==> config.mk <==
export PLATFORM = ihp-sg13g2
export DESIGN_NAME = usb_xact_ctrl_flat
export DESIGN_NICKNAME = d
export VERILOG_FILES = /design/src/rtl/usb_pkg.sv /design/src/rtl/usb_xact_ctrl_if.sv /design/src/rtl/usb_toggle_bank.sv /design/src/rtl/usb_xact_ctrl.sv /design/src/flat_wrapper.sv
export SDC_FILE = /design/constraint.sdc
export NUM_CORES = 1
export LEC_CHECK = 0
export ABC_AREA = 0
export BUFFER_PORTS_ARGS = -buffer_cell sg13g2_buf_2
export CAP_MARGIN = 20
export CORE_MARGIN = 20
export CORE_UTILIZATION = 50
export CTS_BUF_LIST = sg13g2_buf_16
export CTS_CLUSTER_DIAMETER = 50
export DETAILED_ROUTE_END_ITERATION = 16
export GPL_ROUTABILITY_DRIVEN = 0
export PLACE_DENSITY = 0.74
export SYNTH_ARGS = -nofsm -noshare
export SYNTH_HDL_FRONTEND = slang
export SYNTH_HIERARCHICAL = 1
export SYNTH_SLANG_ARGS = --single-unit
export TNS_END_PERCENT = 1
==> constraint.sdc <==
create_clock -name clk -period 2.43 [get_ports clk]
set_input_delay 0.1215 -clock clk [delete_from_list [all_inputs] [get_ports clk]]
set_output_delay 0.1215 -clock clk [all_outputs]
set_load 0.005 [all_outputs]
==> src/rtl/usb_pkg.sv <==
// Shared PID codes, transaction FSM encoding and PID classification helpers.
package usb_pkg;

  localparam logic [3:0] PidOut   = 4'b0001;
  localparam logic [3:0] PidIn    = 4'b1001;
  localparam logic [3:0] PidSetup = 4'b1101;
  localparam logic [3:0] PidData0 = 4'b0011;
  localparam logic [3:0] PidData1 = 4'b1011;
  localparam logic [3:0] PidAck   = 4'b0010;
  localparam logic [3:0] PidNak   = 4'b1010;
  localparam logic [3:0] PidStall = 4'b1110;

  typedef enum logic [2:0] {
    StIdle,
    StRxData,
    StHsTx,
    StInTx,
    StInWaitHs
  } xact_state_e;

  function automatic logic is_token(input logic [3:0] pid);
    return (pid == PidOut) || (pid == PidIn) || (pid == PidSetup);
  endfunction

  function automatic logic is_data(input logic [3:0] pid);
    return (pid == PidData0) || (pid == PidData1);
  endfunction

endpackage

==> src/rtl/usb_xact_ctrl_if.sv <==
// Bus between the transaction controller and its PHY/endpoint environment.
interface usb_xact_ctrl_if #(
  parameter int unsigned EP_NUM = 4
);

  logic              rx_pid_en;
  logic [3:0]        rx_pid;
  logic [3:0]        rx_endp;
  logic              crc5_err;
  logic              rx_eop_fire;
  logic              time_out;
  logic [EP_NUM-1:0] ep_in_rdy;
  logic [EP_NUM-1:0] ep_out_rdy;
  logic [EP_NUM-1:0] ep_stall;
  logic [3:0]        tx_pid;
  logic              tx_valid;
  logic              tx_ready;
  logic              in_start;
  logic [3:0]        in_pid;
  logic              in_done;
  logic [3:0]        xact_endp;
  logic              out_commit;
  logic              out_discard;
  logic              in_ack;

  // Controller side
  modport master (
    input  rx_pid_en, rx_pid, rx_endp, crc5_err, rx_eop_fire, time_out,
    input  ep_in_rdy, ep_out_rdy, ep_stall, tx_ready, in_done,
    output tx_pid, tx_valid, in_start, in_pid, xact_endp, out_commit, out_discard, in_ack
  );

  // PHY / endpoint side
  modport slave (
    output rx_pid_en, rx_pid, rx_endp, crc5_err, rx_eop_fire, time_out,
    output ep_in_rdy, ep_out_rdy, ep_stall, tx_ready, in_done,
    input  tx_pid, tx_valid, in_start, in_pid, xact_endp, out_commit, out_discard, in_ack
  );

endinterface

==> src/rtl/usb_toggle_bank.sv <==
// One data-toggle bit per endpoint with set/flip/clear on a selected endpoint.
// Indices at or beyond EP_NUM read as 0 and ignore writes.
module usb_toggle_bank #(
  parameter int unsigned EP_NUM = 4
) (
  input  logic       clk,
  input  logic       rst,
  input  logic [3:0] idx_i,
  input  logic       set_i,
  input  logic       flip_i,
  input  logic       clr_i,
  output logic       rd_o
);

  logic [EP_NUM-1:0] bits_q, bits_d;

  // Next-state and read mux; loop compare avoids an oversized index.
  always_comb begin
    bits_d = bits_q;
    rd_o   = 1'b0;
    for (int i = 0; i < int'(EP_NUM); i++) begin
      if (idx_i == 4'(i)) begin
        rd_o = bits_q[i];
        if (clr_i) begin
          bits_d[i] = 1'b0;
        end else if (set_i) begin
          bits_d[i] = 1'b1;
        end else if (flip_i) begin
          bits_d[i] = ~bits_q[i];
        end
      end
    end
  end

  // Toggle storage
  always_ff @(posedge clk) begin
    if (rst) begin
      bits_q <= '0;
    end else begin
      bits_q <= bits_d;
    end
  end

endmodule

==> src/rtl/usb_xact_ctrl.sv <==
// USB device transaction controller: decodes tokens, tracks data toggles,
// issues handshakes and steers endpoint commit/discard/IN streaming.
module usb_xact_ctrl
  import usb_pkg::*;
#(
  parameter int unsigned EP_NUM = 4
) (
  input logic            clk,
  input logic            rst,
  usb_xact_ctrl_if.master bus
);

  xact_state_e state_q, state_d;
  logic [3:0]  ep_q, ep_d;
  logic        setup_q, setup_d;
  logic [3:0]  data_pid_q, data_pid_d;
  logic [3:0]  tx_pid_q, tx_pid_d;
  logic        tx_valid_q, tx_valid_d;
  logic        in_start_q, in_start_d;
  logic [3:0]  in_pid_q, in_pid_d;
  logic        out_commit_q, out_commit_d;
  logic        out_discard_q, out_discard_d;
  logic        in_ack_q, in_ack_d;

  logic [3:0]  sel_idx;
  logic        ep_ok, sel_stall, sel_in_rdy, sel_out_rdy;
  logic        in_tog, out_tog;
  logic        in_set, in_flip, out_set, out_flip;
  logic        tok_ok;

  // In IDLE the decision is about the incoming token's endpoint, otherwise the latched one.
  always_comb begin
    sel_idx     = (state_q == StIdle) ? bus.rx_endp : ep_q;
    ep_ok       = 32'(sel_idx) < EP_NUM;
    sel_stall   = 1'b0;
    sel_in_rdy  = 1'b0;
    sel_out_rdy = 1'b0;
    for (int i = 0; i < int'(EP_NUM); i++) begin
      if (sel_idx == 4'(i)) begin
        sel_stall   = bus.ep_stall[i];
        sel_in_rdy  = bus.ep_in_rdy[i];
        sel_out_rdy = bus.ep_out_rdy[i];
      end
    end
  end

  usb_toggle_bank #(.EP_NUM(EP_NUM)) u_in_tog (
    .clk   (clk),
    .rst   (rst),
    .idx_i (sel_idx),
    .set_i (in_set),
    .flip_i(in_flip),
    .clr_i (1'b0),
    .rd_o  (in_tog)
  );

  usb_toggle_bank #(.EP_NUM(EP_NUM)) u_out_tog (
    .clk   (clk),
    .rst   (rst),
    .idx_i (sel_idx),
    .set_i (out_set),
    .flip_i(out_flip),
    .clr_i (1'b0),
    .rd_o  (out_tog)
  );

  // Transaction FSM next state, registered outputs and toggle updates.
  always_comb begin
    state_d       = state_q;
    ep_d          = ep_q;
    setup_d       = setup_q;
    data_pid_d    = data_pid_q;
    tx_pid_d      = tx_pid_q;
    tx_valid_d    = tx_valid_q;
    in_pid_d      = in_pid_q;
    in_start_d    = 1'b0;
    out_commit_d  = 1'b0;
    out_discard_d = 1'b0;
    in_ack_d      = 1'b0;
    in_set        = 1'b0;
    in_flip       = 1'b0;
    out_set       = 1'b0;
    out_flip      = 1'b0;
    tok_ok        = bus.rx_pid_en && is_token(bus.rx_pid);

    unique case (state_q)
      StIdle: begin
        if (tok_ok && !bus.crc5_err) begin
          ep_d = bus.rx_endp;
          if (bus.rx_pid == PidIn) begin
            setup_d = 1'b0;
            if (!ep_ok || sel_stall) begin
              tx_pid_d   = PidStall;
              tx_valid_d = 1'b1;
              state_d    = StHsTx;
            end else if (!sel_in_rdy) begin
              tx_pid_d   = PidNak;
              tx_valid_d = 1'b1;
              state_d    = StHsTx;
            end else begin
              in_start_d = 1'b1;
              in_pid_d   = in_tog ? PidData1 : PidData0;
              state_d    = StInTx;
            end
          end else begin
            setup_d    = (bus.rx_pid == PidSetup);
            // Invalid marker: an eop without a data PID can never match the toggle.
            data_pid_d = 4'b0000;
            state_d    = StRxData;
          end
        end
      end

      StRxData: begin
        if (tok_ok) begin
          state_d = StIdle;
        end else if (bus.rx_eop_fire) begin
          state_d    = StHsTx;
          tx_valid_d = 1'b1;
          tx_pid_d   = PidAck;
          if (setup_q) begin
            out_commit_d = 1'b1;
            in_set       = 1'b1;
            out_set      = 1'b1;
          end else if (!ep_ok || sel_stall) begin
            tx_pid_d      = PidStall;
            out_discard_d = 1'b1;
          end else if (!sel_out_rdy) begin
            tx_pid_d      = PidNak;
            out_discard_d = 1'b1;
          end else if (data_pid_q != (out_tog ? PidData1 : PidData0)) begin
            out_discard_d = 1'b1;
          end else begin
            out_commit_d = 1'b1;
            out_flip     = 1'b1;
          end
        end else if (bus.time_out) begin
          state_d = StIdle;
        end else if (bus.rx_pid_en && is_data(bus.rx_pid)) begin
          data_pid_d = bus.rx_pid;
        end
      end

      StHsTx: begin
        if (bus.tx_ready) begin
          tx_valid_d = 1'b0;
          state_d    = StIdle;
        end
      end

      StInTx: begin
        if (bus.in_done) begin
          state_d = StInWaitHs;
        end
      end

      StInWaitHs: begin
        // ACK is checked first so it wins over a coincident timeout.
        if (bus.rx_pid_en && (bus.rx_pid == PidAck)) begin
          in_flip  = 1'b1;
          in_ack_d = 1'b1;
          state_d  = StIdle;
        end else if (bus.rx_pid_en || bus.time_out) begin
          state_d = StIdle;
        end
      end

      default: state_d = StIdle;
    endcase
  end

  // State and output registers
  always_ff @(posedge clk) begin
    if (rst) begin
      state_q       <= StIdle;
      ep_q          <= 4'd0;
      setup_q       <= 1'b0;
      data_pid_q    <= PidData0;
      tx_pid_q      <= 4'b0000;
      tx_valid_q    <= 1'b0;
      in_start_q    <= 1'b0;
      in_pid_q      <= PidData0;
      out_commit_q  <= 1'b0;
      out_discard_q <= 1'b0;
      in_ack_q      <= 1'b0;
    end else begin
      state_q       <= state_d;
      ep_q          <= ep_d;
      setup_q       <= setup_d;
      data_pid_q    <= data_pid_d;
      tx_pid_q      <= tx_pid_d;
      tx_valid_q    <= tx_valid_d;
      in_start_q    <= in_start_d;
      in_pid_q      <= in_pid_d;
      out_commit_q  <= out_commit_d;
      out_discard_q <= out_discard_d;
      in_ack_q      <= in_ack_d;
    end
  end

  assign bus.tx_pid      = tx_pid_q;
  assign bus.tx_valid    = tx_valid_q;
  assign bus.in_start    = in_start_q;
  assign bus.in_pid      = in_pid_q;
  assign bus.xact_endp   = ep_q;
  assign bus.out_commit  = out_commit_q;
  assign bus.out_discard = out_discard_q;
  assign bus.in_ack      = in_ack_q;

endmodule

==> src/flat_wrapper.sv <==
// flat-port wrapper written by rule: the top's interface ports become plain ports
module usb_xact_ctrl_flat import usb_pkg::*;
#(
  parameter int unsigned EP_NUM = 4
)
  (clk, rst, bus_rx_pid_en, bus_rx_pid, bus_rx_endp, bus_crc5_err, bus_rx_eop_fire, bus_time_out, bus_ep_in_rdy, bus_ep_out_rdy, bus_ep_stall, bus_tx_ready, bus_in_done, bus_tx_pid, bus_tx_valid, bus_in_start, bus_in_pid, bus_xact_endp, bus_out_commit, bus_out_discard, bus_in_ack);
  usb_xact_ctrl_if #(.EP_NUM(EP_NUM)) bus_i ();
  input logic clk;
  input logic rst;
  input wire logic [$bits(bus_i.rx_pid_en)-1:0] bus_rx_pid_en;
  input wire logic [$bits(bus_i.rx_pid)-1:0] bus_rx_pid;
  input wire logic [$bits(bus_i.rx_endp)-1:0] bus_rx_endp;
  input wire logic [$bits(bus_i.crc5_err)-1:0] bus_crc5_err;
  input wire logic [$bits(bus_i.rx_eop_fire)-1:0] bus_rx_eop_fire;
  input wire logic [$bits(bus_i.time_out)-1:0] bus_time_out;
  input wire logic [$bits(bus_i.ep_in_rdy)-1:0] bus_ep_in_rdy;
  input wire logic [$bits(bus_i.ep_out_rdy)-1:0] bus_ep_out_rdy;
  input wire logic [$bits(bus_i.ep_stall)-1:0] bus_ep_stall;
  input wire logic [$bits(bus_i.tx_ready)-1:0] bus_tx_ready;
  input wire logic [$bits(bus_i.in_done)-1:0] bus_in_done;
  output wire logic [$bits(bus_i.tx_pid)-1:0] bus_tx_pid;
  output wire logic [$bits(bus_i.tx_valid)-1:0] bus_tx_valid;
  output wire logic [$bits(bus_i.in_start)-1:0] bus_in_start;
  output wire logic [$bits(bus_i.in_pid)-1:0] bus_in_pid;
  output wire logic [$bits(bus_i.xact_endp)-1:0] bus_xact_endp;
  output wire logic [$bits(bus_i.out_commit)-1:0] bus_out_commit;
  output wire logic [$bits(bus_i.out_discard)-1:0] bus_out_discard;
  output wire logic [$bits(bus_i.in_ack)-1:0] bus_in_ack;
  assign bus_i.rx_pid_en = bus_rx_pid_en;
  assign bus_i.rx_pid = bus_rx_pid;
  assign bus_i.rx_endp = bus_rx_endp;
  assign bus_i.crc5_err = bus_crc5_err;
  assign bus_i.rx_eop_fire = bus_rx_eop_fire;
  assign bus_i.time_out = bus_time_out;
  assign bus_i.ep_in_rdy = bus_ep_in_rdy;
  assign bus_i.ep_out_rdy = bus_ep_out_rdy;
  assign bus_i.ep_stall = bus_ep_stall;
  assign bus_i.tx_ready = bus_tx_ready;
  assign bus_i.in_done = bus_in_done;
  assign bus_tx_pid = bus_i.tx_pid;
  assign bus_tx_valid = bus_i.tx_valid;
  assign bus_in_start = bus_i.in_start;
  assign bus_in_pid = bus_i.in_pid;
  assign bus_xact_endp = bus_i.xact_endp;
  assign bus_out_commit = bus_i.out_commit;
  assign bus_out_discard = bus_i.out_discard;
  assign bus_in_ack = bus_i.in_ack;
  usb_xact_ctrl #(.EP_NUM(EP_NUM)) u_core (.clk(clk), .rst(rst), .bus(bus_i));
endmodule
### Yosys cells after proc, flatten, opt, wreduce, memory -nomap -nowiden

Cells that the tools add are included.
W data, S select, Z words.

| word-level totals | value |
|---|---|
| register bits | 33 |
| bits of input ports | 28 |
| word-level logic and storage cells | 190 |
| output and inout port bits | 17 |

| operators by class | value |
|---|---|
| eq/ne operators | 27 |
| order comparisons | 1 |
| bitwise operators | 14 |
| reductions and logical operators | 34 |
| muxes and demuxes | 95 |

Operators by type and width:

| kind | count |
|---|---|
| $mux W4 | 18 |
| $mux W1 | 63 |
| $mux W3 | 10 |
| $ne A2 B2 Y1 const B | 9 |
| $reduce_and A2 Y1 | 9 |
| $eq A4 B2 Y1 const B | 4 |
| $pmux W4 S2 | 2 |
| $pmux W3 S5 | 1 |
| $not A1 Y1 | 14 |
| $reduce_and A7 Y1 | 2 |
| $eq A4 B4 Y1 const B | 3 |
| $reduce_and A5 Y1 | 2 |
| $reduce_or A5 Y1 | 2 |
| $eq A4 B1 Y1 const B | 2 |
| $eq A3 B2 Y1 const B | 2 |
| $reduce_and A6 Y1 | 1 |
| $reduce_bool A2 Y1 | 3 |
| $logic_or A1 B1 Y1 | 5 |
| $logic_and A1 B1 Y1 | 4 |
| $logic_not A4 Y1 | 1 |
| $lt A4 B3 Y1 const B | 1 |
| $ne A4 B3 Y1 const B | 1 |
| $ne A4 B4 Y1 | 1 |
| $reduce_or A4 Y1 | 1 |
| other kinds (9) | 10 |

### Logic depth before layout (Yosys ltp)

Gate-level depths: netlist of the first run.

| logic depth | value |
|---|---|
| depth after elaboration | 18 |
| depth in mapped cells | 11 |
| gate-level depth less buffers | 11 |

### By module

Netlist of the first run, hierarchy kept.

By module, submodules not included:

| module | sequential area each (um^2) | cells an instance | times used | area an instance (um^2) |
|---|---|---|---|---|
| usb_xact_ctrl | 1,028.8 | 163 | 1 | 2,473.0 |
| usb_toggle_bank | 196.0 | 31 | 2 | 504.4 |

### Least setup slack after synthesis of the first run

OpenSTA, ideal clock, no wires.

| timing | value |
|---|---|
| path kind | register to register |
| start | reg u_core.state_q[1] |
| end | reg u_core.u_out_tog.bits_q[0] |
| path buffers | 0 |
| data required time | 2.308 ns |
| data arrival time | 1.968 ns |
| setup slack | 0.340 ns |
| clock period less this slack | 2.090 ns |
| library setup time | 0.122 ns |
| stages on the path, launching flop included | 12 |
| path through | dfrbpq_1 > nor3_2 > mux2_2 > mux4_1 > nor2b_1 > xnor2_1 > nand3_1 > or4_1 > nor3_2 > nor3_1 > nor4_1 > mux2_1 |

| between the ends | value |
|---|---|
| cells in the longest elaborated chain, start to end | 18 |
| elaborated cells on any way between the ends | 35 |
| classes of those cells | order compare (1); eq/ne (5); mux (23); reduce/logical (6) |

RTL lines:

| element | RTL line | RTL |
|---|---|---|
| start, declared | usb_xact_ctrl.sv:13 | `xact_state_e state_q, state_d;` |
| start signal, assigned | usb_xact_ctrl.sv:175 | `state_q <= StIdle;` |
| start signal, assigned | usb_xact_ctrl.sv:187 | `state_q <= state_d;` |
| $logic_not A3 Y1 (*) | usb_xact_ctrl.sv:33 | `sel_idx = (state_q == StIdle) ? bus.rx_endp : ep_q;` |
| $mux W4 (*) | usb_xact_ctrl.sv:33 |  |
| named net u_core.sel_idx[1] | usb_xact_ctrl.sv:25 | `logic [3:0] sel_idx;` |
| $logic_not A4 Y1 | usb_toggle_bank.sv:22 | `if (idx_i == 4'(i)) begin` |
| $mux W1 (3 in a row) | usb_toggle_bank.sv:22 |  |
| $mux W1 (*) | usb_toggle_bank.sv:22 |  |
| named net u_core.out_tog | usb_xact_ctrl.sv:27 | `logic in_tog, out_tog;` |
| $mux W4 (*) | usb_xact_ctrl.sv:131 | `end else if (data_pid_q != (out_tog ? PidData1 : PidData0)) begin` |
| (+3 left out) | -- |  |
| $mux W1 (*) | usb_xact_ctrl.sv:125 | `end else if (!ep_ok \|\| sel_stall) begin` |
| $mux W1 (*) | usb_xact_ctrl.sv:121 | `if (setup_q) begin` |
| $mux W1 (*) | usb_xact_ctrl.sv:117 | `end else if (bus.rx_eop_fire) begin` |
| $mux W1 (*) | usb_xact_ctrl.sv:115 | `if (tok_ok) begin` |
| $mux W1 (*) | usb_xact_ctrl.sv:86 | `unique case (state_q)` |
| named net u_core.out_flip | usb_xact_ctrl.sv:28 | `logic in_set, in_flip, out_set, out_flip;` |
| $reduce_bool A2 Y1 (no line) (*) | -- |  |
| $reduce_and A2 Y1 (no line) (*) | -- |  |
| end signal, assigned | usb_toggle_bank.sv:40 | `bits_q <= bits_d;` |
| end, declared | usb_toggle_bank.sv:15 | `logic [EP_NUM-1:0] bits_q, bits_d;` |

The timed path passes the listed nets; every way through them passes the cells marked *.
A chain may end at the register's enable or synchronous reset.

### Worst setup path after layout of the first run

| timing | value |
|---|---|
| start | reg u_core.state_q[1] |
| end | reg u_core.u_out_tog.bits_q[1] |

| between the ends | value |
|---|---|
| cells in the longest elaborated chain, start to end | 18 |
| elaborated cells on any way between the ends | 35 |
| classes of those cells | order compare (1); eq/ne (5); mux (23); reduce/logical (6) |

RTL lines:

| element | RTL line | RTL |
|---|---|---|
| $logic_not A3 Y1 (*) | usb_xact_ctrl.sv:33 |  |
| $mux W4 (*) | usb_xact_ctrl.sv:33 |  |
| named net u_core.sel_idx[1] | usb_xact_ctrl.sv:25 |  |
| $logic_not A4 Y1 | usb_toggle_bank.sv:22, usb_xact_ctrl.sv:39 |  |
| $mux W1 (4 in a row) | usb_toggle_bank.sv:22 |  |
| $mux W4 | usb_xact_ctrl.sv:131 |  |
| $ne A4 B4 Y1 | usb_xact_ctrl.sv:131 |  |
| $mux W1 | usb_xact_ctrl.sv:131 |  |
| $mux W1 | usb_xact_ctrl.sv:128 | `end else if (!sel_out_rdy) begin` |
| $mux W1 (*) | usb_xact_ctrl.sv:125 |  |
| $mux W1 (*) | usb_xact_ctrl.sv:121 |  |
| $mux W1 (*) | usb_xact_ctrl.sv:117 |  |
| $mux W1 (*) | usb_xact_ctrl.sv:115 |  |
| $mux W1 (*) | usb_xact_ctrl.sv:86 |  |
| named net u_core.out_flip | usb_xact_ctrl.sv:28 |  |
| $reduce_bool A2 Y1 (no line) (*) | -- |  |
| $reduce_and A2 Y1 (no line) (*) | -- |  |

Marked as above.

==> impl_results.md, run 1 <==
- Setup ws final: 233 ps
- Crit path time final: 2200 ps
- Worst Hold End: u_core/setup_q
- Final Setup Violations: 0
- Hold Startpoint: bus_rx_pid[2]
- Hold Crit Depth: 3
- Metal2 wire length: approximately 3900 um
- TritonCTS clock tree: done
- Total grt overflow: 0
- Core area: between 6000 and 7000 um^2
- Worst Tran Pin Value: roughly 340 ps
- CP Class: flip-flop to flip-flop
- Worst IR Drop VDD: approximately 2.6 mV
- WP data required: around 2500 ps
- Fraction of layout cells with a size suffix above 1: 17.6%
- Max Buffers Root-to-Sink: 2
- Max Cap Viol: 0
- Fin cells: ~320
- Mapped Cells: 225
- Metal4 Wirelength: between 300 and 400 um
- Cell type with the highest aggregate area in the netlist: dfrbpq_1
- Vias per cell: just under 6
- Sum Neg Setup Slack: 0 ps
- Antenna violations before repair: 0
- Highest metal used: Metal4
- Synth top cells by count: dfrbpq_1 (29), nor2b_1 (27), a21oi_1 (18)
- Die area: 15200 um^2
- CTS sink cnt: 29
- Startpoint Class: flip-flop
- Fmax: approximately 460 MHz
- Die Ht: about 120 um
- Clk slew on worst S/H paths: roughly 20 ps
- Worst slew margin: approximately 87%
- DR iter-0 viols: approximately 110
- Worst slack at placement: about 250 ps
- PortBufs: 40
- Leak pwr: 151 nW
- Avg WL per Cell: 24.0 um
- Synth cell types: 31
- Metal3 WL: 3440 um
- Final slew viol count: 0
- CTS resizes: 0
- Placed cells: approximately 300
- Residual DRC: 0
- Area of the mapped netlist: between 3000 and 4000 um^2
- Data arrival time of the worst path: 2240 ps
- First-pass GRT wire length: 12200 um
- Synth Area per Inst: ~15 um^2
- Post-CTS setup buffer count: 0
- Final Skew: 6.28 ps
- Hold-fix buffers at CTS: 0
- Status: finished clean
- Syn. warnings: 6
- Worst-Skew Late Latency: about 160 ps
- Max-fanout violation count: 0
- Row count: 21
- Routed Antenna Nets: 0
- Yosys reg bits: 29
- Antenna diodes: 0
- Hold Vio Cnt, Final: 0
- Share of the synthesized area in the top cell type: between 40% and 50%
- Count leader, synth: dfrbpq_1
- Worst r2r path cells: 10
- Fill cell count: around 340
- Total Routed Length: ~7600 um
- Reg-to-Reg End: u_core/u_out_tog/bits_q[1]
- Total track usage: 7.25%
- Die Wd: ~120 um
- Worst-path fanout max: 8
- RSZ-0062 raised after global routing: no
- I/O pins: between 40 and 50
- WHS: 168 ps
- Nets@finish: approximately 350
- CP endpoint kind: flip-flop
- Tap Count: 0
- Power Density: 359 nW/um^2
- Num CTS Buffers: 9
- Synthesis-to-layout area growth: 31.1%
- Critical Path Source: u_core/state_q[1]
- Top cells by area, synth: dfrbpq_1 (41%), mux2_1 (7.3%), nor2b_1 (7.0%)
- Synth Flop Type: dfrbpq_1
- DR vias: approximately 1.9k
- Drt pass-1 iters: 4
- R2r setup slk: 230 ps
- Clock root buffer: buf_16
- Vias in the first global route: about 1.9k
- Final period util: approximately 90%
- Reg2reg start: u_core/state_q[1]
- Post-synthesis sequential area ratio: around 40%
- Min-Delay Path Class: primary input to flip-flop
- H-tree Lvls: 3
- Initial Util: between 50% and 60%
- HPWL after detailed placement: 6180 um
- Largest net degree at the start of global routing: 9
-- routing by layer --
metal,global-route usage [%],up-vias
Metal5,0,-
Metal4,0,0
Metal3,11.6,61
Metal2,18.2,824
Metal1,-,971
-- cell families (layout without fill, tap and decap cells) --
kind of cell	after synthesis	after routing	synth area share [%]
muxes	22	22	14.0
and+or+nand+nor	110	110	29.7
DFF	29	29	40.8
xor gates and xnor gates	1	1	0.417
other	4	43	0.834
AOI/OAI and AO/OA	37	37	10.4
buffers and inverters	22	76	3.96
-- worst max path at each step --
stage	slack, ps	depth (start not counted)	endpoint
finish	230	10	u_core/u_out_tog/bits_q[1]
detailed placement	250	10	u_core/u_out_tog/bits_q[1]
global placement	360	10	u_core/u_out_tog/bits_q[1]
floorplan	340	11	u_core/u_out_tog/bits_q[0]
CTS	250	10	u_core/u_out_tog/bits_q[1]
global route	140	10	u_core/u_out_tog/bits_q[1]
-- stage by stage --
step	total power [mW]	util (%)	area [um^2]
6_report	1.64	69.3	4570
3_3_place_gp	0.908	62.8	4140
3_5_place_dp	0.913	62.8	4140
4_1_cts	1.65	69.3	4570
5_1_grt	1.69	69.3	4570
2_1_floorplan	0.849	-	3760
-- flip-flops by register name (all words and copies together), names as in the netlist, 3 cells and up --
register	flops
u_core/u_in_tog/bits_q	4
u_core/bus.xact_endp	4
u_core/bus.tx_pid	3
u_core/u_out_tog/bits_q	4
u_core/data_pid_q	4
u_core/state_q	3
-- where the power goes --
part,internal (mW),switching [mW],total [mW]
logic,0.111,0.122,0.233
clock network,0.540,0.186,0.726
registers,0.668,0.0118,0.680
-- final cells by class --
cell class | count | area, um^2 | area share (%)
clock buffers | 9 | 408 | 8.94
clock inverters | 3 | 16.3 | 0.358
inverters | 13 | 70.8 | 1.55
multi-input cells | 170 | 1890 | 41.5
flip-flops and latches | 29 | 1420 | 31.1
tie cells | 43 | 312 | 6.84
repair buffers | 51 | 443 | 9.70
-- placed cells by master (no fill, tap or decap) --
cell      instances
nand2_1          10
or3_2             1
nor3_2            2
nand3_1           9
nand2b_1          5
a21o_1            3
nand3b_1          3
nor2b_1          27
buf_16            9
tiehi            31
or2_1             3
nand4_1           4
or4_1             1
a21oi_1          18
mux4_1            4
buf_2            40
tielo            12
nor4_1           12
mux2_1           14
or3_1             1
xnor2_1           1
a221oi_1          2
nor3_1           15
buf_1            11
nor2_1           11
dfrbpq_1         29
and3_1            1
a22oi_1           2
inv_1            16
o21ai_1          12
and2_1            5
mux2_2            4
-- critical path, stage by stage, from the launching register on --
cell	delay (ps)
dfrbpq_1	230
nor3_2	220
mux2_2	250
buf_1	170
mux4_1	240
nand3_1	110
or4_1	260
nor3_2	100
nor3_1	100
nor4_1	180
mux2_1	210
Note: power is estimated with default switching activity, not from simulation.
==> run 2, diff against run 1 <==
--- a/config.mk
+++ b/config.mk
@@ -14,9 +14,8 @@
 export CTS_CLUSTER_DIAMETER = 50
 export DETAILED_ROUTE_END_ITERATION = 16
 export GPL_ROUTABILITY_DRIVEN = 0
-export PLACE_DENSITY = 0.74
+export PLACE_DENSITY = 0.75
 export SYNTH_ARGS = -nofsm -noshare
 export SYNTH_HDL_FRONTEND = slang
-export SYNTH_HIERARCHICAL = 1
 export SYNTH_SLANG_ARGS = --single-unit
 export TNS_END_PERCENT = 1
==> impl_results.md, run 2 <==
- Power Density: 342 nW/um^2 (was 359 nW/um^2)
- Metal2 wire length: 4030 um (was 3860 um)
- Syn. warnings: 1 (was 6)
- Fill cell count: 335 (was 336)
- Leak pwr: 160 nW (was 151 nW)
- Core area: 6520 um^2 (was 6590 um^2)
- Die Wd: 122 um (was 123 um)
- Synthesis-to-layout area growth: 28.0% (was 31.1%)
- Clock root buffer: buf_16 (unchanged)
- DR vias: 1804 (was 1856)
- XOR/XNOR Fraction of Synth Area: 0.853% (was 0.417%)
- Critical Path Source: u_core.state_q[2] (was u_core/state_q[1])
- Worst Tran Pin Value: 494 ps (was 336 ps)
- Synth cell types: 34 (was 31)
- Reg2reg start: u_core.state_q[2] (was u_core/state_q[1])
- Status: finished clean (unchanged)
- Antenna diodes: 0 (unchanged)
- Num CTS Buffers: 9 (unchanged)
- Fmax: 539 MHz (was 455 MHz)
- WP data required: 2470 ps (about the same)
- Compound-Gate Fraction of Synth Area: 14.3% (was 10.4%)
- CTS resizes: 0 (unchanged)
- TritonCTS clock tree: done (unchanged)
- H-tree Lvls: 3 (unchanged)
- Synth Flop Type: dfrbpq_1 (unchanged)
- CP endpoint kind: flip-flop (unchanged)
- Final Skew: 1.65 ps (was 6.28 ps)
- Die area: 15000 um^2 (was 15200 um^2)
- Metal4 Wirelength: 165 um (was 335 um)
- Sum Neg Setup Slack: 0 ps (unchanged)
- Total track usage: 6.44% (was 7.25%)
- Crit path time final: 1860 ps (was 2200 ps)
- Metal3 WL: 2780 um (was 3440 um)
- I/O pins: 45 (unchanged)
- Data arrival time of the worst path: 1890 ps (was 2240 ps)
- Top cells by area, synth: dfrbpq_1 (42%), a21oi_1 (6.9%), o21ai_1 (4.8%) (was dfrbpq_1 (41%), mux2_1 (7.3%), nor2b_1 (7.0%))
- Internal Power: 1.24 mW (was 1.32 mW)
- Vias per cell: 5.93 (was 5.84)
- Fin cells: 304 (was 318)
- Row count: 21 (unchanged)
- PortBufs: 40 (unchanged)
- Max-fanout violation count: 0 (unchanged)
- DR iter-0 viols: 89 (was 112)
- RSZ-0062 raised after global routing: no (unchanged)
- Synth top cells by count: dfrbpq_1 (29), a21oi_1 (26), o21ai_1 (18) (was dfrbpq_1 (29), nor2b_1 (27), a21oi_1 (18))
- Largest family of logic cells by synthesized area: simple AND/OR/NAND/NOR gates (unchanged)
- Total design power: 1.49 mW (was 1.64 mW)
- HPWL after detailed placement: 5620 um (was 6180 um)
- Count leader, synth: dfrbpq_1 (unchanged)
- Antenna violations before repair: 0 (unchanged)
- Hold-fix buffers at CTS: 0 (unchanged)
- Post-CTS setup buffer count: 0 (unchanged)
- Clk slew on worst S/H paths: 20 ps (about the same)
- Max Cap Viol: 0 (unchanged)
- Routed Antenna Nets: 0 (unchanged)
- CTS sink cnt: 29 (unchanged)
- Final slew viol count: 0 (unchanged)
- Post-synthesis sequential area ratio: 41.8% (was 40.8%)
- Area after DPL: 3930 um^2 (was 4140 um^2)
- Reg power frac: 44.3% (was 41.5%)
- Startpoint Class: flip-flop (unchanged)
- Cell type with the highest aggregate area in the netlist: dfrbpq_1 (unchanged)
- Sw Share: 16.6% (was 19.5%)
- Drt pass-1 iters: 4 (unchanged)
- Min-Delay Path Class: primary input to flip-flop (unchanged)
- Most frequent cells in the layout: buf_2 (40), tiehi (31), dfrbpq_1 (29), a21oi_1 (26), o21ai_1 (18) (was buf_2 (40), tiehi (31), dfrbpq_1 (29), nor2b_1 (27), a21oi_1 (18))
- Simple-gate portion of the synthesized area: 33.9% (was 29.7%)
- Worst-path fanout max: 8 (unchanged)
- Tap Count: 0 (unchanged)
- Worst IR Drop VDD: 4.95 mV (was 2.60 mV)
- Clock share of power: 48.1% (was 44.3%)
- Final Setup Violations: 0 (unchanged)
- Most common cell after layout, fill and taps aside: buf_2 (unchanged)
- Initial Util: 52.2% (was 52.8%)
- Combinational share of power: 7.6% (was 14.2%)
- Nets@finish: 331 (was 345)
- Largest net degree at the start of global routing: 9 (unchanged)
- Switching power: 0.247 mW (was 0.319 mW)
- Yosys reg bits: 29 (unchanged)
- Worst-Skew Late Latency: 160 ps (about the same)
- Hold Startpoint: bus_rx_endp[3] (was bus_rx_pid[2])
- Die Ht: 122 um (was 123 um)
- Share of the synthesized area in the top cell type: 41.8% (was 40.8%)
- First-pass GRT wire length: 10900 um (was 12200 um)
- Avg WL per Cell: 22.9 um (was 24.0 um)
- Max Buffers Root-to-Sink: 2 (unchanged)
- Design area: 4350 um^2 (was 4570 um^2)
- CP Class: flip-flop to flip-flop (unchanged)
- Vias in the first global route: 1795 (was 1915)
- Mux contribution to synthesized area: 4.27% (was 14.0%)
- Area of the mapped netlist: 3400 um^2 (was 3480 um^2)
- Fin util: 66.8% (was 69.3%)
- Fraction of layout cells with a size suffix above 1: 18.1% (was 17.6%)
- Hold Vio Cnt, Final: 0 (unchanged)
- Worst slew margin: 80.3% (was 86.6%)
- Placed cells: 292 (was 306)
- Residual DRC: 0 (unchanged)
- Total grt overflow: 0 (unchanged)
- Final period util: 76.4% (was 90.4%)
- Total Routed Length: 6980 um (was 7640 um)
- Mapped Cells: 225 (unchanged)
- Synth Area per Inst: 15.1 um^2 (was 15.5 um^2)
## run 2: cells by family (layout without fill, tap and decap cells)
kind of cell           Yosys count  in the layout
other                            2             33
buffers and inverters           19             67
multiplexers                     8              8
XOR/XNOR                         2              2
AND/OR/NAND/NOR                114            114
AO/OA/AOI/OAI                   51             51
flip-flops                      29             29
## run 2: power by group through the flow
| stage | registers, mW | clock network (mW) | logic [mW] |
|---|---|---|---|
| 6_report | 0.661 | 0.717 | 0.113 |
| 5_1_grt | 0.661 | 0.748 | 0.123 |
| 4_1_cts | 0.661 | 0.725 | 0.111 |
| 3_5_place_dp | 0.665 | 0 | 0.110 |
| 3_3_place_gp | 0.665 | 0 | 0.109 |
| 2_1_floorplan | 0.663 | 0 | 0.0760 |
## run 2: final timing paths
check                       endpoint  slack [ps]  cells after the start
max             u_core.bus.tx_pid[2]         570                      8
min          u_core.bus.xact_endp[3]         160                      3
max reg2reg     u_core.bus.tx_pid[2]         570                      8
min reg2reg     u_core.bus.tx_pid[1]         290                      2
## run 2: cell type report
cell class	count	area (um^2)	area share [%]
inverters	8	43.5	1.00
flip-flops and latches	29	1420	32.6
repair buffers	47	414	9.50
multi-input cells	175	1810	41.6
tie cells	33	240	5.50
clock buffers	9	408	9.38
clock inverters	3	16.3	0.375
## run 2: layer usage
layer / vias up / track usage [%] / share of wire (%)
Metal1: 963 / - / -
Metal2: 798 / 17.4 / 58
Metal3: 41 / 9.40 / 40
Metal4: 2 / 0 / 2.4
Metal5: - / 0 / 0.014
## run 2: through the flow
step | setup slack (ps) | hold WS [ps]
floorplan | 871 | 227
global placement | 671 | 289
detailed placement | 605 | 285
CTS | 597 | 153
global route | 438 | 162
finish | 575 | 158
## run 2: critical path, cell delays in order, from the launching register on
cell	delay (ps)
dfrbpq_1	170
buf_1	140
nor3_2	230
mux2_1	220
o21ai_1	60
nand4_1	310
o21ai_1	160
nor2b_1	250
mux2_1	210
==> run 3, diff against run 2 <==
--- a/config.mk
+++ b/config.mk
@@ -5,7 +5,7 @@
 export SDC_FILE = /design/constraint.sdc
 export NUM_CORES = 1
 export LEC_CHECK = 0
-export ABC_AREA = 0
+export ABC_AREA = 1
 export BUFFER_PORTS_ARGS = -buffer_cell sg13g2_buf_2
 export CAP_MARGIN = 20
 export CORE_MARGIN = 20
@@ -14,7 +14,7 @@
 export CTS_CLUSTER_DIAMETER = 50
 export DETAILED_ROUTE_END_ITERATION = 16
 export GPL_ROUTABILITY_DRIVEN = 0
-export PLACE_DENSITY = 0.75
+export PLACE_DENSITY = 0.78
 export SYNTH_ARGS = -nofsm -noshare
 export SYNTH_HDL_FRONTEND = slang
 export SYNTH_SLANG_ARGS = --single-unit
==> constraint.sdc (replaced) <==
create_clock -name clk -period 1.5 [get_ports clk]
set_input_delay 0.075 -clock clk [delete_from_list [all_inputs] [get_ports clk]]
set_output_delay 0.075 -clock clk [all_outputs]
set_load 0.005 [all_outputs]
==> impl_results.md, run 3 <==
- Clock root buffer: buf_16 (unchanged)
- Post-synthesis sequential area ratio: 42.1% (was 41.8%)
- Fin util: 75.7% (was 66.8%)
- Min-Delay Path Class: primary input to flip-flop (unchanged)
- Compound-Gate Fraction of Synth Area: 11.3% (was 14.3%)
- XOR/XNOR Fraction of Synth Area: 0.861% (was 0.853%)
- GR Util Metal4: 0.195% (was 0%)
- Final Skew: 2.86 ps (was 1.65 ps)
- Metal3 WL: 3050 um (was 2780 um)
- Worst r2r path cells: 14 (was 8)
- Simple-gate portion of the synthesized area: 35.0% (was 33.9%)
- CTS sink cnt: 29 (unchanged)
- Count leader, synth: inv_1 (was dfrbpq_1)
- CP Class: flip-flop to flip-flop (unchanged)
- Total design power: 3.84 mW (was 1.49 mW)
- Die Wd: 122 um (about the same)
- Synth cell types: 28 (was 34)
- Worst IR Drop VDD: 8.67 mV (was 4.95 mV)
- Sum Neg Setup Slack: -495 ps (was 0 ps)
- Row count: 21 (unchanged)
- Data arrival time of the worst path: 1610 ps (was 1890 ps)
- Metal3 Usage GRT: 10.2% (was 9.40%)
- Status: finished with violations (was finished clean)
- Total Routed Length: 7750 um (was 6980 um)
- DR vias: 2050 (was 1804)
- CP max stage delay: 190 ps (was 310 ps)
- Vias per cell: 5.09 (was 5.93)
- Initial Util: 52.1% (was 52.2%)
- I/O pins: 45 (unchanged)
- Critical Path Source: u_core.state_q[1] (was u_core.state_q[2])
- Area after DPL: 4210 um^2 (was 3930 um^2)
- CP Cell Sequence: nor2_2 > nand2_2 > o21ai_1 > buf_8 > buf_1 > nor3_1 > nor2_1 > nand2_2 > xnor2_1 > nor2_2 > buf_2 > nand4_1 > nand2_1 > nor2_1 (was buf_1 > nor3_2 > mux2_1 > o21ai_1 > nand4_1 > o21ai_1 > nor2b_1 > mux2_1)
- Metal2 Usage GRT: 21.5% (was 17.4%)
- Reg2reg start: u_core.state_q[1] (was u_core.state_q[2])
- HPWL after detailed placement: 5900 um (was 5620 um)
- Worst path slowest cell: dfrbpq_2 (was nand4_1)
- Crit path time final: 1570 ps (was 1860 ps)
- Fill cell count: 308 (was 335)
- Vias in the first global route: 2032 (was 1795)
- Nets@finish: 430 (was 331)
- Hold Vio Cnt, Final: 0 (unchanged)
- Antenna violations before repair: 0 (unchanged)
- Hold-fix buffers at CTS: 0 (unchanged)
- Avg WL per Cell: 19.2 um (was 22.9 um)
- Num CTS Buffers: 9 (unchanged)
- Mapped Cells: 271 (was 225)
- Worst path depth: 14 (was 8)
- Top cells by area, synth: dfrbpq_1 (42%), nand2_1 (10%), inv_1 (7.7%) (was dfrbpq_1 (42%), a21oi_1 (6.9%), o21ai_1 (4.8%))
- Clk slew on worst S/H paths: 20 ps (about the same)
- PortBufs: 40 (unchanged)
- Area of the mapped netlist: 3370 um^2 (was 3400 um^2)
- Design area: 4900 um^2 (was 4350 um^2)
- Largest family of logic cells by synthesized area: simple AND/OR/NAND/NOR gates (unchanged)
- TritonCTS clock tree: done (unchanged)
- Core area: 6480 um^2 (was 6520 um^2)
- Leak pwr: 132 nW (was 160 nW)
- Mux contribution to synthesized area: 0% (was 4.27%)
- Final period util: 104% (was 76.4%)
- Synth Flop Type: dfrbpq_1 (unchanged)
- Cell type with the highest aggregate area in the netlist: dfrbpq_1 (unchanged)
- Synth Area per Inst: 12.4 um^2 (was 15.1 um^2)
- Final slew viol count: 0 (unchanged)
- Worst-path fanout max: 7 (was 8)
- Share of the synthesized area in the top cell type: 42.1% (was 41.8%)
- Tap Count: 0 (unchanged)
- Metal2 wire length: 4420 um (was 4030 um)
- Startpoint Class: flip-flop (unchanged)
- Failing checks: negative setup slack
- Final Setup Violations: 12 (was 0)
- DR iter-0 viols: 103 (was 89)
- GRT Max-Usage Layer: Metal2 (unchanged)
- Hold Startpoint: rst (was bus_rx_endp[3])
- Largest net degree at the start of global routing: 9 (unchanged)
- Fmax: 638 MHz (was 539 MHz)
- Setup ws final: -67.3 ps (was 575 ps)
- Routed Antenna Nets: 0 (unchanged)
- Most frequent cells in the layout: inv_1 (48), buf_1 (48), buf_2 (45), nor2_1 (32), nand2_1 (32) (was buf_2 (40), tiehi (31), dfrbpq_1 (29), a21oi_1 (26), o21ai_1 (18))
- Residual DRC: 0 (unchanged)
- Fraction of layout cells with a size suffix above 1: 25.1% (was 18.1%)
- Max Cap Viol: 0 (unchanged)
- Max-fanout violation count: 0 (unchanged)
- Worst-Skew Late Latency: 160 ps (about the same)
- Worst Path Buf+Inv: 3 (was 1)
- R2r setup slk: -70 ps (was 570 ps)
- Drt pass-1 iters: 4 (unchanged)
- Die Ht: 122 um (about the same)
- WHS: 61.7 ps (was 158 ps)
- RSZ-0062 raised after global routing: yes (was no)
- Metal4 Wirelength: 291 um (was 165 um)
- Total grt overflow: 0 (unchanged)
- Antenna diodes: 0 (unchanged)
- CP endpoint kind: flip-flop (unchanged)
- H-tree Lvls: 3 (unchanged)
- Yosys reg bits: 29 (unchanged)
- WP data required: 1540 ps (was 2470 ps)
- Syn. warnings: 1 (unchanged)
- Worst Tran Pin Value: 223 ps (was 494 ps)
- Max Buffers Root-to-Sink: 2 (unchanged)
- Synth top cells by count: inv_1 (48), nand2_1 (47), nor2_1 (36) (was dfrbpq_1 (29), a21oi_1 (26), o21ai_1 (18))
- Synthesis-to-layout area growth: 45.3% (was 28.0%)
- First-pass GRT wire length: 12100 um (was 10900 um)
- Die area: 14900 um^2 (was 15000 um^2)
- Cell family with most CP delay: simple AND/OR/NAND/NOR gates (unchanged)
- Worst slew margin: 91.1% (was 80.3%)
- Power Density: 783 nW/um^2 (was 342 nW/um^2)
- Total track usage: 7.63% (was 6.44%)
- Hold Crit Depth: 2 (was 3)
run 3: changes by cell type in the layout (fill, tap and decap cells not counted), sizes merged, moves of 9 or more:
cell   previous run  this run
and3              9         0
inv              11        53
nand2            14        52
buf              56       106
nor2             10        40
nand3             1        15
run 3: path summary, 6_finish.rpt:
path | to
setup reg to reg | u_core.u_out_tog.bits_q[3]
setup / recovery | u_core.u_out_tog.bits_q[3]
hold reg to reg | u_core.data_pid_q[2]
hold / removal | u_core.u_in_tog.bits_q[2]
run 3: cell type report:
cell class / count / area [um^2] / area share [%]
multi-input cells: 182 / 1690 / 34.4
tie cells: 33 / 240 / 4.89
repair buffers: 97 / 842 / 17.2
clock buffers: 9 / 408 / 8.33
inverters: 50 / 285 / 5.81
clock inverters: 3 / 16.3 / 0.333
flip-flops and latches: 29 / 1430 / 29.1
run 3: power breakdown:
group	switching [mW]	internal (mW)	total, mW
Combinational	0.811	0.630	1.44
Clock	0.293	0.874	1.17
Sequential	0.0389	1.19	1.23
Total	1.14	2.70	3.84
run 3: timing repair:
item,in CTS,in global routing
endpoints found under the setup margin,9,20
pin swaps,9,5
gates resized for setup,23,14
cloned,0,0
setup buffers,13,4
run 3: logic make-up after synthesis:
| kind of cell | count (synthesis) |
|---|---|
| buffers and inverters | 58 |
| and+or+nand+nor | 141 |
| xor gates and xnor gates | 2 |
| other | 2 |
| DFF | 29 |
| AOI/OAI and AO/OA | 39 |
run 3: metal layers:
layer   vias up  part of all wire, %
Metal2      891                   57
Metal3       47                   39
Metal4        0                  3.8
Metal5        -                    0
Metal1     1112                    -
run 3: metrics by stage:
stage	cells	worst slack (ps)
floorplan	302	63.7
global placement	375	-40.1
detailed placement	375	-85.5
CTS	399	-35.0
global route	403	-201
finish	403	-67.3
